### src/rtl/rf_write_arbiter.sv
// Register-file write-port arbiter for the ALU and load writeback paths, plus a pending-write scoreboard.
// Define RF_ARB_ROUND_ROBIN_EN for round-robin ties; the default build gives requester 1 fixed priority.
module rf_write_arbiter #(
  parameter int XLEN = 32,
  parameter int NREG = 32
) (
  input  logic            clk,
  input  logic            reset,
  input  logic            req0_valid,
  input  logic [4:0]      req0_rd,
  input  logic [XLEN-1:0] req0_data,
  output logic            req0_ready,
  input  logic            req1_valid,
  input  logic [4:0]      req1_rd,
  input  logic [XLEN-1:0] req1_data,
  output logic            req1_ready,
  input  logic            reserve_valid,
  input  logic [4:0]      reserve_rd,
  input  logic [4:0]      chk_rs1,
  input  logic [4:0]      chk_rs2,
  output logic            hazard,
  output logic [4:0]      rf_rd,
  output logic [XLEN-1:0] rf_rd_din,
  output logic            rf_write_enable,
  output logic [NREG-1:0] pending
);

  logic            grant0;
  logic            grant1;
  logic            accept0;
  logic            accept1;
  logic            accept;
  logic [4:0]      win_rd;
  logic [XLEN-1:0] win_data;
  logic [NREG-1:0] one_hot;
  logic [NREG-1:0] set_vec;
  logic [NREG-1:0] clear_vec;

`ifdef RF_ARB_ROUND_ROBIN_EN
  typedef enum logic [1:0] {IDLE, GRANTED0, GRANTED1} state_t;

  state_t state;
  logic   last_q;
  logic   last;

  // The state names who won last cycle; after an idle cycle the stored pointer is used instead.
  always_comb begin
    last = last_q;
    case (state)
      GRANTED0: last = 1'b0;
      GRANTED1: last = 1'b1;
      default:  last = last_q;
    endcase
  end

  always_ff @(posedge clk or posedge reset) begin
    if (reset) begin
      state  <= IDLE;
      last_q <= 1'b1;
    end else if (accept) begin
      state  <= accept1 ? GRANTED1 : GRANTED0;
      last_q <= accept1;
    end else begin
      state  <= IDLE;
    end
  end
`endif

  always_comb begin
    grant0 = 1'b0;
    grant1 = 1'b0;
    if (!reset) begin
      if (req0_valid && req1_valid) begin
`ifdef RF_ARB_ROUND_ROBIN_EN
        grant0 = last;
        grant1 = !last;
`else
        grant1 = 1'b1;
`endif
      end else begin
        grant0 = req0_valid;
        grant1 = req1_valid;
      end
    end
  end

  assign req0_ready = grant0;
  assign req1_ready = grant1;
  assign accept0    = req0_valid && grant0;
  assign accept1    = req1_valid && grant1;
  assign accept     = accept0 || accept1;
  assign win_rd     = accept1 ? req1_rd : req0_rd;
  assign win_data   = accept1 ? req1_data : req0_data;

  // x0 never enters the scoreboard, so neither vector can touch bit 0.
  assign one_hot   = {{(NREG-1){1'b0}}, 1'b1};
  assign set_vec   = (reserve_valid && reserve_rd != 5'd0) ? (one_hot << reserve_rd) : '0;
  assign clear_vec = (accept && win_rd != 5'd0) ? (one_hot << win_rd) : '0;

  assign hazard = !reset &&
                  ((chk_rs1 != 5'd0 && pending[chk_rs1]) ||
                   (chk_rs2 != 5'd0 && pending[chk_rs2]));

  // Set is applied after clear so a fresh reservation survives a same-edge writeback.
  always_ff @(posedge clk or posedge reset) begin
    if (reset) begin
      rf_write_enable <= 1'b0;
      rf_rd           <= 5'd0;
      rf_rd_din       <= '0;
      pending         <= '0;
    end else begin
      rf_write_enable <= accept && (win_rd != 5'd0);
      if (accept) begin
        rf_rd     <= win_rd;
        rf_rd_din <= win_data;
      end
      pending <= (pending & ~clear_vec) | set_vec;
    end
  end

endmodule

### config.mk
export PLATFORM = ihp-sg13g2
export DESIGN_NAME = rf_write_arbiter
export DESIGN_NICKNAME = d
export VERILOG_FILES = /design/src/rtl/rf_write_arbiter.sv
export SDC_FILE = /design/constraint.sdc
export NUM_CORES = 1
export LEC_CHECK = 0
export BUFFER_PORTS_ARGS = -buffer_cell sg13g2_buf_2
export CAP_MARGIN = 20
export CORE_MARGIN = 20
export CORE_UTILIZATION = 40
export CTS_CLUSTER_SIZE = 7
export DETAILED_ROUTE_END_ITERATION = 7
export GPL_TIMING_DRIVEN = 0
export PLACE_DENSITY_LB_ADDON = 0.2
export SLEW_MARGIN = 15
export SYNTH_ARGS = -nofsm -noshare
export SYNTH_HDL_FRONTEND = slang
export SYNTH_SLANG_ARGS = --single-unit
### constraint.sdc
create_clock -name clk -period 4.44 [get_ports clk]
set_clock_uncertainty 0.2 [all_clocks]
set_input_delay 0.444 -clock clk [delete_from_list [all_inputs] [get_ports clk]]
set_output_delay 0.444 -clock clk [all_outputs]
set_load 0.005 [all_outputs]
Word-level counts from Yosys, hierarchy flattened
Cells that the tools add are included.
{ "totals": {"rom_bits": 0, "latchBits": 0, "ramBits": 0, "wordCells": 38, "reg_bits": 70, "memories": 0, "inputBits": 94, "output_inout_bits": 73} }
{ "classes": {"mux": 12, "magnitude_cmp": 2, "n_reduce_logical": 15, "n_mul": 0, "bitwise": 3, "addsub": 0, "eq_ne": 0, "div_mod_pow": 0, "shifts": 2} }
{ "ops": {"columns": ["operator", "n"], "rows": [
  ["$mux 32", 3],
  ["$shl 1x5->32 const A", 2],
  ["$and 32x32->32", 1],
  ["$not 32->32", 1],
  ["$or 32x32->32", 1],
  ["$reduce_bool 5->1", 4],
  ["$lt 5x6->1 const B", 2],
  ["$bmux 1 s5", 2],
  ["$logic_and 1x1->1", 8],
  ["$mux 1", 6],
  ["$mux 5", 1],
  ["$logic_or 1x1->1", 2],
  ["$logic_not 1->1", 1]
]} }

Depth between registers and ports, before layout
Gate-level depths: netlist (run 1).
{ "depth": {"word_depth": 11, "ltp_mapped": 9, "ltp_nobuf": 6} }

Least setup slack after synthesis (run 1)
OpenSTA, ideal clock, no wires.
{ "synth_path": {"path_kind": "input port to flip-flop", "from": "input reset", "to": "register rf_write_enable", "required_time_ns": 4.106, "setup_ns": 0.134, "path_buffers": 1, "slack_ns": 2.184, "arrival_ns": 1.922, "path_stages": 4, "cell_sequence": "buf_2 > inv_1 > o21ai_1 > o21ai_1"} }
{ "synth_between": {"elab_chain_cells": 5, "elab_cells_between_ends": 8, "cone_classes": "mux: 3; reduce/logical: 5"} }
{ "synth_rtl": {"columns": ["element", "line_no", "rtl"], "rows": [
  ["start, declared", "8", "input logic reset,"],
  ["$mux 1", "72", "if (!reset) begin"],
  ["$logic_and 1x1->1", "90", "assign accept1 = req1_valid && grant1;"],
  ["$mux 5", "92", "assign win_rd = accept1 ? req1_rd : req0_rd;"],
  ["$reduce_bool 5->1", "112", "rf_write_enable <= accept && (win_rd != 5'd0);"],
  ["$logic_and 1x1->1 *", "112", null],
  ["end signal, assigned", "112", null],
  ["end, declared", "24", "output logic rf_write_enable,"]
]} }
Every way passes the cells marked *; elsewhere a longest branch is shown, timed or not.
A chain may end at the register's enable or synchronous reset.

Final worst setup path (run 1)
{ "layout_path": {"from": "input chk_rs2[1]", "to": "output hazard"} }
{ "layout_between": {"elab_chain_cells": 5, "elab_cells_between_ends": 6, "cone_classes": "mux: 2; reduce/logical: 4"} }
{ "layout_rtl": {"columns": ["element", "line_no", "rtl"], "rows": [
  ["start, declared", "20", "input logic [4:0] chk_rs2,"],
  ["$bmux 1 s5", "102", "(chk_rs2 != 5'd0 && pending[chk_rs2]));"],
  ["$mux 1 (not written as such)", "102", null],
  ["$logic_and 1x1->1 *", "102", null],
  ["$logic_or 1x1->1 *", "101", "((chk_rs1 != 5'd0 && pending[chk_rs1]) ||"],
  ["$logic_and 1x1->1 *", "100", "assign hazard = !reset &&"],
  ["end, declared", "21", "output logic hazard,"]
]} }
Every way passes the cells marked *; elsewhere a longest branch is shown, timed or not. The select of a mux whose other input is x is not followed.

==> results of run 1 <==
layer usage:
layer	GRT usage	vias to the layer above	share of wire
Metal5	0	-	0
Metal4	0.002952	0	0.038
Metal3	0.1338	96	0.45
Metal2	0.2025	1638	0.51
Metal1	-	1829	-
cell type report:
class | instances | area (µm²) | share of cell area
multi-input combinational | 272 | 3618 | 0.3852
sequential | 69 | 3380 | 0.3599
timing repair buffer | 184 | 1624 | 0.1729
clock buffer | 17 | 391.9 | 0.04173
buffer | 23 | 277.6 | 0.02956
clock inverter | 11 | 59.88 | 0.006376
inverter | 6 | 32.66 | 0.003478
tie | 1 | 7.258 | 0.0007728
through the flow:
| stage | hold WS (ns) | worst slack, ns | utilization |
|---|---|---|---|
| final | 0.09013 | 2.138 | 0.5263 |
| after global routing | 0.09760 | 2.019 | 0.5263 |
| after CTS | 0.09181 | 2.073 | 0.5259 |
| after detailed placement | 0.08178 | 2.008 | 0.5006 |
| after global placement | 0.07275 | 1.628 | 0.4908 |
| after floorplan | 0.07017 | 2.184 | - |
worst min-delay path, stage by stage, from the launching register on:
cell and delay, ns:
dfrbpq_1 0.18, nand2_1 0.04, o21ai_1 0.04
cell usage in the layout, fill, tap and decap left out:
cell      Yosys  routed
buf_2         6     165
mux2_1       80      80
dfrbpq_1     69      69
o21ai_1      42      42
buf_1        13      38
nand3_1      25      25
nor2b_1      21      21
nor2_1       20      20
inv_1         6      17
buf_8         1      17
a21o_1       15      15
nand2_1      14      14
mux4_1       11      11
and2_1        7       7
nor3_1        7       7
mux2_2        6       6
nand2b_1      4       4
nor4_1        4       4
a22oi_1       3       3
a21oi_1       3       3
nand3b_1      3       3
a221oi_1      3       3
buf_16        2       2
buf_4         1       2
or2_1         2       2
nand2b_2      1       1
nand4_1       1       1
tielo         1       1
report_power, final:
part / internal (mW) / total [mW] / switching, mW
Clock: 0.279 / 0.455 / 0.176
Combinational: 0.212 / 0.356 / 0.143
Sequential: 0.991 / 1.06 / 0.0689
Total: 1.48 / 1.87 / 0.389
cells by family (layout without fill, tap and decap cells):
family / after synthesis / after routing / share of synthesized area
AOI/OAI and AO/OA: 66 / 66 / 0.09225
buffers and inverters: 29 / 241 / 0.04241
DFF: 69 / 69 / 0.4621
muxes: 97 / 97 / 0.2721
other: 1 / 1 / 0.0009921
and+or+nand+nor: 109 / 109 / 0.1302
state kept, by name, summed over array words and instances (netlist names):
signal and flops:
rf_rd 5, rf_write_enable 1, pending 31, rf_rd_din 32
final timing paths:
kind | cells past startpoint | end | start
max | 9 | hazard | chk_rs2[1]
min | 2 | rf_rd_din[16]$_DFFE_PP0P_ | rf_rd_din[16]$_DFFE_PP0P_
max reg2reg | 2 | pending[31]$_DFF_PP0_ | pending[31]$_DFF_PP0_
min reg2reg | 2 | rf_rd_din[16]$_DFFE_PP0P_ | rf_rd_din[16]$_DFFE_PP0P_
max in group asynchronous | 7 | rf_rd_din[27]$_DFFE_PP0P_ | reset
min in group asynchronous | 5 | rf_rd_din[6]$_DFFE_PP0P_ | reset
==> summary.txt, run 1 <==
Placement
  – IO buf count: about 160
  – Final GP Congestion: slightly below 0.6
  – DP HPWL: between 15 and 20 mm
  – Area after DPL: between 8000 and 9000 µm²
  – Total placed cells including tap cells: approximately 550

Critical path
  – Crit path largest cell delay: 0.24 ns
  – Register-to-register setup slack: about 3.8 ns
  – WP buf/inv: 4
  – WP data arrival: about 1.7 ns
  – CP delay by family, top: buffers and inverters
  – CP max-delay cell: buf_1
  – Max FO, Critical Path: 8
  – Worst Setup End Kind: output port
  – Startpoint Class: input pin
  – Critical path class: in -> out
  – Crit path cell chain: buf_2 -> buf_1 -> buf_1 -> mux2_1 -> nor3_1 -> nor3_1 -> nor4_1 -> o21ai_1 -> buf_2
  – WP data required: between 3 and 4 ns

Finish
  – Post-layout net count: 668
  – Non-Filler Instances: around 600
  – Share of cells above drive strength 1: 0.3310
  – Post-route cell area: 9391 µm²
  – # diodes: 0
  – Fillers: about 1000
  – Area grow syn2layout: 28.37%

Floorplan
  – Die area: 30710 µm²
  – Std-Cell Core Area: approximately 18000 µm²
  – Die Y: roughly 180 µm
  – Ports: about 170
  – Tap cells: 0
  – Row count: 35
  – Initial Util: 0.4100
  – Die width: between 150 and 200 µm

Routing
  – Routed length on Metal3: 8.551 mm
  – Iter 0 DRT Violations: 148
  – Metal4 WL post-DR: between 700 and 800 µm
  – Wl on Metal2: approximately 9.6 mm
  – Routed WL per cell: roughly 32 µm
  – Via count: about 3.6k
  – Routed Antenna Nets: 0
  – Vias/cell: slightly above 6
  – Router iterations before antenna repair: 4
  – Final WL: around 19 mm
  – DR DRC count: 0

Clocking
  – Worst-Skew Late Latency: around 0.33 ns
  – Clock Sink Count: between 60 and 70
  – Worst-path clk slew: approximately 0.03 ns
  – Htree depth: 4
  – CTS Buf Count: 17
  – Clk root buf: buf_4
  – Cts hold-fix bufs: 0
  – Resized Gates After CTS: 0
  – CTS tree: built
  – Longest Clk Path Bufs: 2
  – Post-CTS setup buffer count: 0

Synthesis
  – Synth Net Count: about 470
  – Post-Synthesis Cell Area: about 7300 µm²
  – Avg Inst Size Synth: slightly below 20 µm²
  – Most used DFF post-synth: dfrbpq_1
  – Biggest area consumer among synthesized cells: dfrbpq_1
  – Yosys warns: 1
  – Number of synthesized register bits: 69
  – Synth Instances: around 370
  – Synth top area cells: dfrbpq_1 (46%), mux2_1 (20%), mux4_1 (5.7%)
  – Area share of the largest cell type after synthesis: 0.4621
  – Sequential element share of the synthesized area: 0.4621
  – Count of different cell masters after synthesis: 28
  – Synth top cells by count: mux2_1 (80), dfrbpq_1 (69), o21ai_1 (42), nand3_1 (25), nor2b_1 (21)
  – Most numerous cell in the Yosys netlist: mux2_1

Power
  – Worst VDD drop: ~2.9 mV
  – Tot Pwr: 1.871 mW
  – Leakage: a little under 600 nW
  – Power density cells: roughly 200 nW/µm²

Global route
  – Largest net degree at the start of global routing: 17
  – Grt ovf: 0
  – All-Layer GR Usage: 0.08275
  – Initial antenna violation count: 0
  – Global-route wire length before repair: 27.84 mm
  – Vias in the first global route: approximately 3.8k

Worst hold path
  – HP Class: reg -> reg

STA
  – Tmin final: between 2 and 2.5 ns
  – RSZ-0062 raised after global routing: false
  – Setup violators final: 0
  – Worst-margin pin slew: 0.3271 ns
  – TNS Setup: 0 ns
  – Maximum clock rate: 434.5 MHz
  – Final hold viol count: 0
  – Pins over their fanout limit: 1
  – Slew Limit Fails: 0
  – Slew HR: 0.8695
  – Tcrit/Tclk final: 0.5184

Outcome
  – Failing checks: max-fanout violations
  – Result of the run: finished with violations

Flow run
  – Max Cap Viol: 0
(Power assumes the default switching activity.)
==> run 2: changes to the inputs <==
==> constraint.sdc (replaced) <==
create_clock -name clk -period 2.3 [get_ports clk]
set_clock_uncertainty 0.2 [all_clocks]
set_input_delay 0.23 -clock clk [delete_from_list [all_inputs] [get_ports clk]]
set_output_delay 0.23 -clock clk [all_outputs]
set_load 0.005 [all_outputs]
==> run 2 against run 1 <==
Against the previous run:
- the run still ends with max-fanout violations unresolved
- global-route usage increased by 0.84 points
- critical path type is now in -> reg
- power rose by 99%
- worst setup slack worse by 2.0 ns
- highest routed layer is now Metal5
- non-clock buffer count up 76
- sequential share of layout area shrank 4.2 points
- cell count up 13%
==> summary.txt, run 2 (synthesized netlist as in run 1, its figures left out) <==
Outcome
  – Result of the run: finished with violations
  – Failing checks: max-fanout violations

Global route
  – Vias in the first global route: 4070 (+7.2%)
  – All-Layer GR Usage: 0.09113 (+0.008378)
  – Largest net degree at the start of global routing: 17 (unchanged)
  – Global-route wire length before repair: 30.87 mm (+11%)
  – Grt ovf: 0 (unchanged)
  – Initial antenna violation count: 0 (unchanged)

Clocking
  – Post-CTS setup buffer count: 0 (unchanged)
  – CTS Buf Count: 17 (unchanged)
  – Longest Clk Path Bufs: 2 (unchanged)
  – Worst-path clk slew: 0.03 ns (about the same)
  – Clk root buf: buf_4
  – Clock Sink Count: 69 (unchanged)
  – Worst-Skew Late Latency: 0.33 ns (about the same)
  – Htree depth: 4 (unchanged)
  – CTS tree: built

Placement
  – Final GP Congestion: 0.5949 (unchanged)
  – Setup WS pre-CTS: 0.08238 ns (-1.926 ns)
  – Total placed cells including tap cells: 554 (unchanged)
  – DP HPWL: 15.78 mm (unchanged)
  – IO buf count: 159 (unchanged)

Floorplan
  – Tap cells: 0 (unchanged)
  – Die width: 175.2 µm (unchanged)
  – Initial Util: 0.4100 (unchanged)
  – Std-Cell Core Area: 17840 µm² (unchanged)
  – Row count: 35 (unchanged)
  – Die Y: 175.2 µm (unchanged)
  – Die area: 30710 µm² (unchanged)
  – Ports: 167 (unchanged)

Critical path
  – Reg-to-Reg End: pending[8]$_DFF_PP0_
  – R2r worst-path depth: 3 (+1)
  – Max FO, Critical Path: 8 (unchanged)
  – CP max-delay cell: dlygate4sd3_1
  – WP data arrival: 2.19 ns (+0.53 ns)
  – Worst flop-to-flop path startpoint: pending[8]$_DFF_PP0_
  – Register-to-register setup slack: 1.27 ns (-2.48 ns)
  – Crit path largest cell delay: 0.40 ns (+0.16 ns)
  – Crit path cell chain: buf_2 -> nand2b_2 -> buf_8 -> buf_1 -> inv_1 -> buf_2 -> buf_2 -> buf_2 -> buf_1 -> mux2_1 -> dlygate4sd3_1 -> mux2_1
  – Startpoint Class: input pin
  – Critical path class: in -> reg
  – WP buf/inv: 9 (+5)
  – Worst Setup End Kind: flop
  – Most used cell, CP: buf_2
  – WP data required: 2.31 ns (-1.49 ns)
  – CP delay by family, top: buffers and inverters

STA
  – Final hold viol count: 0 (unchanged)
  – RSZ-0062 raised after global routing: false
  – Slew Limit Fails: 0 (unchanged)
  – Tmin final: 2.181 ns
  – Final Worst Setup Slack: 0.1191 ns (-2.019 ns)
  – Setup violators final: 0 (unchanged)
  – Pins over their fanout limit: 1 (unchanged)
  – Maximum clock rate: approximately 460 MHz
  – Slew HR: 0.8688 (about the same)
  – Worst-margin pin slew: 0.3290 ns (+0.001917 ns)
  – Tcrit/Tclk final: 0.9482

Routing
  – Routed Antenna Nets: 0 (unchanged)
  – Router iterations before antenna repair: 4 (unchanged)
  – Routed length on Metal3: 8.830 mm (+3.3%)
  – Vias/cell: 5.897 (-3.5%)
  – Final WL: 20.76 mm (+10%)
  – Iter 0 DRT Violations: 183 (+24%)
  – DR DRC count: 0 (unchanged)
  – Via count: 3886 (+9.1%)
  – Routed WL per cell: 31.50 µm (-2.4%)
  – Metal4 WL post-DR: 902 µm (+27%)
  – Wl on Metal2: 11.02 mm (+15%)

Power
  – Switching power: 770.0 µW (+98%)
  – Leakage: 552.2 nW (-6.9%)
  – Clk pwr share: 0.236 (-0.007)
  – Tot Pwr: 3.720 mW (+99%)
  – Power density cells: 349.8 nW/µm² (+76%)
  – Worst VDD drop: 5.541 mV (+93%)
  – Sequential share of power: 0.550 (-0.017)
  – Logic pwr share: 0.214 (+0.024)
  – P_int: 2.949 mW (+99%)
  – Switching share of power: 0.2070 (-0.0007542)

Finish
  – Non-Filler Instances: 659 (+13%)
  – Post-layout net count: 744 (+11%)
  – Max FFs per register: 32 (unchanged)
  – Area grow syn2layout: 45.36%
  – Regs by FF count: rf_rd_din (32), pending (31), rf_rd (5)
  – Commonest non-fill, non-tap cell in the layout: buf_2
  – Commonest non-fill, non-tap cells in the layout: buf_2 (166), mux2_1 (80), dlygate4sd3_1 (76)
  – Share of cells above drive strength 1: 0.2944 (-0.03666)
  – Largest register by flop count: rf_rd_din
  – # diodes: 0 (unchanged)

Worst hold path
  – HP Class: in -> reg
  – HP Start: req0_rd[3]
  – WHS Path Cells: 3 (+1)
  – Hold Path End: rf_rd[3]$_DFFE_PP0P_

Flow run
  – Max Cap Viol: 0 (unchanged)
[run 2: worst max path at each step]
stage,from,to,slack [ns],depth (start not counted)
floorplan,reset,rf_write_enable$_DFF_PP0_,0.26,4
global placement,reset,rf_write_enable$_DFF_PP0_,-0.30,5
detailed placement,reset,rf_rd[0]$_DFFE_PP0P_,0.08,11
CTS,reset,rf_rd_din[27]$_DFFE_PP0P_,0.07,12
global route,reset,rf_rd_din[20]$_DFFE_PP0P_,0.05,12
finish,reset,rf_rd_din[20]$_DFFE_PP0P_,0.12,12
[run 2: repair_timing]
item                                    in CTS  in global routing
gates resized for setup                      0                  1
endpoints found under the hold margin       44                  1
endpoints found under the setup margin       0                 20
hold buffers                                75                  1
[run 2: final cells by class]
type,instances,area (µm²)
fillers,873,7210
inverters,6,32.66
multi-input cells,272,3618
tie cells,1,7.258
flip-flops and latches,69,3380
repair buffers,260,2867
plain buffers,23,277.6
clock inverters,11,59.88
clock buffers,17,391.9
[run 2: tightest hold or removal path: cells and delay by family]
family	cells	cell delay, ns
buffers and inverters	1	0.07
multiplexers	2	0.18
[run 2: power groups by stage]
stage / combinational (mW) / sequential (mW) / clock, mW
2_1_floorplan: 0.355 / 2.03 / 0
6_report: 0.795 / 2.05 / 0.878
3_3_place_gp: 0.670 / 2.06 / 0
5_1_grt: 0.858 / 2.08 / 0.948
4_1_cts: 0.791 / 2.05 / 0.896
3_5_place_dp: 0.695 / 2.06 / 0
[run 2: layer usage]
layer,track usage,part of all wire,vias up
Metal5,0,0.000096,-
Metal2,0.2378,0.53,1780
Metal1,-,-,1984
Metal4,0.002952,0.043,2
Metal3,0.1363,0.43,120
[run 2: metrics by stage]
step           hold slack (ns)  utilization  area (µm²)  setup TNS, ns
3_5_place_dp           0.08178       0.5006        8932              0
3_3_place_gp           0.07275       0.4908        8758         -16.30
2_1_floorplan          0.07017            -        7316              0
5_1_grt               0.001417       0.5959       10630              0
6_report               0.02022       0.5959       10630              0
4_1_cts              0.0003853       0.5945       10610              0
==> run 3: changes to the inputs <==
--- a/config.mk
+++ b/config.mk
@@ -13,6 +13,7 @@
 export DETAILED_ROUTE_END_ITERATION = 7
 export GPL_TIMING_DRIVEN = 0
 export PLACE_DENSITY_LB_ADDON = 0.2
+export REMOVE_ABC_BUFFERS = 1
 export SLEW_MARGIN = 15
 export SYNTH_ARGS = -nofsm -noshare
 export SYNTH_HDL_FRONTEND = slang
==> run 3 against run 2 <==
Against the previous run:
- the run still ends with max-fanout violations unresolved
- global-route usage fell by 0.28 points
- cell count decreased by 1.8%
- register-to-register slack gained 0.02 ns
- highest routed layer is now Metal4
- critical path type unchanged
- largest cell class unchanged
- flip-flop and latch count unchanged
- via count shrank 1.5%
- non-clock buffer count decreased by 12
- die area did not move
- sequential power is essentially flat
- first-iteration DRC count down 17%
==> summary.txt, run 3 (synthesized netlist as in run 1, its figures left out) <==
Critical path
  – Critical path class: in -> reg
  – Startpoint Class: input pin
  – Worst Setup End Kind: flop
  – Crit path launch: reset
  – WP data arrival: 2.19 ns (about the same)
  – WP data required: 2.31 ns (about the same)
  – Worst flop-to-flop path startpoint: rf_rd_din[17]$_DFFE_PP0P_
  – Max FO, Critical Path: 8 (unchanged)
  – Register-to-register setup slack: 1.29 ns (+0.02 ns)
  – Reg-to-Reg End: rf_rd_din[17]$_DFFE_PP0P_
  – R2r worst-path depth: 3 (unchanged)

STA
  – TNS Setup: 0 ns (unchanged)
  – Final hold viol count: 0 (unchanged)
  – Pins over their fanout limit: 1 (unchanged)
  – Worst-margin pin slew: 0.2828 ns (-0.04630 ns)
  – Setup violators final: 0 (unchanged)
  – Tcrit/Tclk final: 0.9488 (about the same)
  – RSZ-0062 raised after global routing: false
  – Tmin final: 2.182 ns (+0.001343 ns)
  – Slew HR: 0.8872 (+0.01846)
  – Slew Limit Fails: 0 (unchanged)
  – Maximum clock rate: 458.2 MHz (about the same)

Global route
  – Largest net degree at the start of global routing: 17 (unchanged)
  – All-Layer GR Usage: 0.08831 (-0.002825)
  – Global-route wire length before repair: 29.97 mm (-2.9%)
  – Vias in the first global route: 4081 (+0.27%)
  – Grt ovf: 0 (unchanged)
  – Initial antenna violation count: 0 (unchanged)

Power
  – Power density cells: 354.0 nW/µm² (+1.2%)
  – Leakage: 551.6 nW (-0.11%)
  – Worst VDD drop: 4.909 mV (-11%)
  – Tot Pwr: 3.693 mW (-0.73%)

Outcome
  – Failing checks: max-fanout violations
  – Result of the run: finished with violations

Finish
  – Non-Filler Instances: 647 (-1.8%)
  – Multi-input logic area: 3618 µm² (unchanged)
  – Area grow syn2layout: 42.58%
  – Regs by FF count: rf_rd_din (32), pending (31), rf_rd (5)
  – Largest register by flop count: rf_rd_din
  – Share of cells above drive strength 1: 0.2952 (+0.0008232)
  – Finished Core Util: 0.5845 (-0.01139)
  – Commonest non-fill, non-tap cells in the layout: buf_2 (167), mux2_1 (80), dlygate4sd3_1 (74)
  – # diodes: 0 (unchanged)
  – Fillers: 929 (+6.4%)
  – Max FFs per register: 32 (unchanged)
  – FF/Latch Area: 3380 µm² (unchanged)
  – Post-route cell area: 10430 µm² (-1.9%)
  – Commonest non-fill, non-tap cell in the layout: buf_2
  – Post-layout net count: 732 (-1.6%)

Placement
  – Final GP Congestion: 0.5992 (+0.72%)
  – IO buf count: 165 (+3.8%)
  – Total placed cells including tap cells: 545 (-1.6%)
  – DP HPWL: 15.57 mm (-1.3%)
  – Area after DPL: 8767 µm² (-1.8%)

Floorplan
  – Die Y: 175.2 µm (unchanged)
  – Initial Util: 0.4100 (unchanged)
  – Die width: 175.2 µm (unchanged)
  – Row count: 35 (unchanged)
  – Ports: 167 (unchanged)
  – Tap cells: 0 (unchanged)
  – Std-Cell Core Area: 17840 µm² (unchanged)
  – Die area: 30710 µm² (unchanged)

Routing
  – Final WL: 20.05 mm (-3.4%)
  – Routed Antenna Nets: 0 (unchanged)
  – DR DRC count: 0 (unchanged)
  – Via count: 3826 (-1.5%)
  – Vias/cell: 5.913 (+0.28%)
  – Routed WL per cell: 30.99 µm (-1.6%)
  – Router iterations before antenna repair: 4 (unchanged)
  – Iter 0 DRT Violations: 151 (-17%)

Clocking
  – Clk root buf: buf_4
  – CTS tree: built
  – CTS Buf Count: 17 (unchanged)
  – Longest Clk Path Bufs: 2 (unchanged)
  – Htree depth: 4 (unchanged)
  – Worst-Skew Late Latency: 0.33 ns (about the same)
  – Worst-path clk slew: 0.03 ns (about the same)
  – Clock Sink Count: 69 (unchanged)

Worst hold path
  – WHS Path Cells: 3 (unchanged)
  – HP Start: req1_rd[3]
  – HP Class: in -> reg
  – Hold Path End: rf_rd[3]$_DFFE_PP0P_

Flow run
  – Max Cap Viol: 0 (unchanged)
[run 3: how the worst max path moves through the flow]
| stage | slack, ns | cells past startpoint | end |
|---|---|---|---|
| global route | 0.006 | 11 | rf_rd_din[1]$_DFFE_PP0P_ |
| finish | 0.12 | 11 | rf_rd_din[1]$_DFFE_PP0P_ |
| global placement | -1.04 | 6 | pending[30]$_DFF_PP0_ |
| CTS | 0.02 | 11 | rf_rd_din[20]$_DFFE_PP0P_ |
| detailed placement | -0.08 | 11 | pending[30]$_DFF_PP0_ |
| floorplan | -0.06 | 5 | pending[17]$_DFF_PP0_ |
[run 3: worst max-delay path: stages]
cell	delay [ns]
buf_2	0.08
buf_1	0.16
nand2b_2	0.19
buf_1	0.19
inv_1	0.05
buf_1	0.16
buf_1	0.16
buf_1	0.24
mux2_1	0.21
dlygate4sd3_1	0.40
mux2_1	0.12
[run 3: through the flow]
step                      hold WS, ns  setup slack [ns]
after floorplan               0.07017          -0.06098
after global placement        0.07270            -1.042
after detailed placement      0.08160          -0.07879
after CTS                    0.006506           0.01813
after global routing         0.003173          0.005776
final                         0.02137            0.1178
[run 3: final cells by class]
| cell class | count | area share |
|---|---|---|
| Clock buffer | 17 | 0.03757 |
| Clock inverter | 11 | 0.005740 |
| Inverter | 6 | 0.003131 |
| Multi-Input combinational cell | 272 | 0.3468 |
| Sequential cell | 69 | 0.3241 |
| Tie cell | 1 | 0.0006958 |
| Timing Repair Buffer | 271 | 0.2820 |
[run 3: where the power goes]
| part | total, mW | switching, mW | internal, mW |
|---|---|---|---|
| Combinational | 0.771 | 0.289 | 0.481 |
| Sequential | 2.05 | 0.138 | 1.91 |
| Clock | 0.870 | 0.333 | 0.537 |
| Total | 3.69 | 0.760 | 2.93 |
[run 3: repair_timing]
item                                    4_1_cts  5_1_grt
endpoints found under the setup margin        0        8
resized for setup                             0        2
setup buffers                                 0        0
hold buffers                                 74        0
hold endpoints to repair                     42        0
[run 3: layer usage]
layer	wire (µm)	GRT usage
Metal2	10260	0.2224
Metal3	9113	0.1404
Metal4	679	0
Metal5	0	0
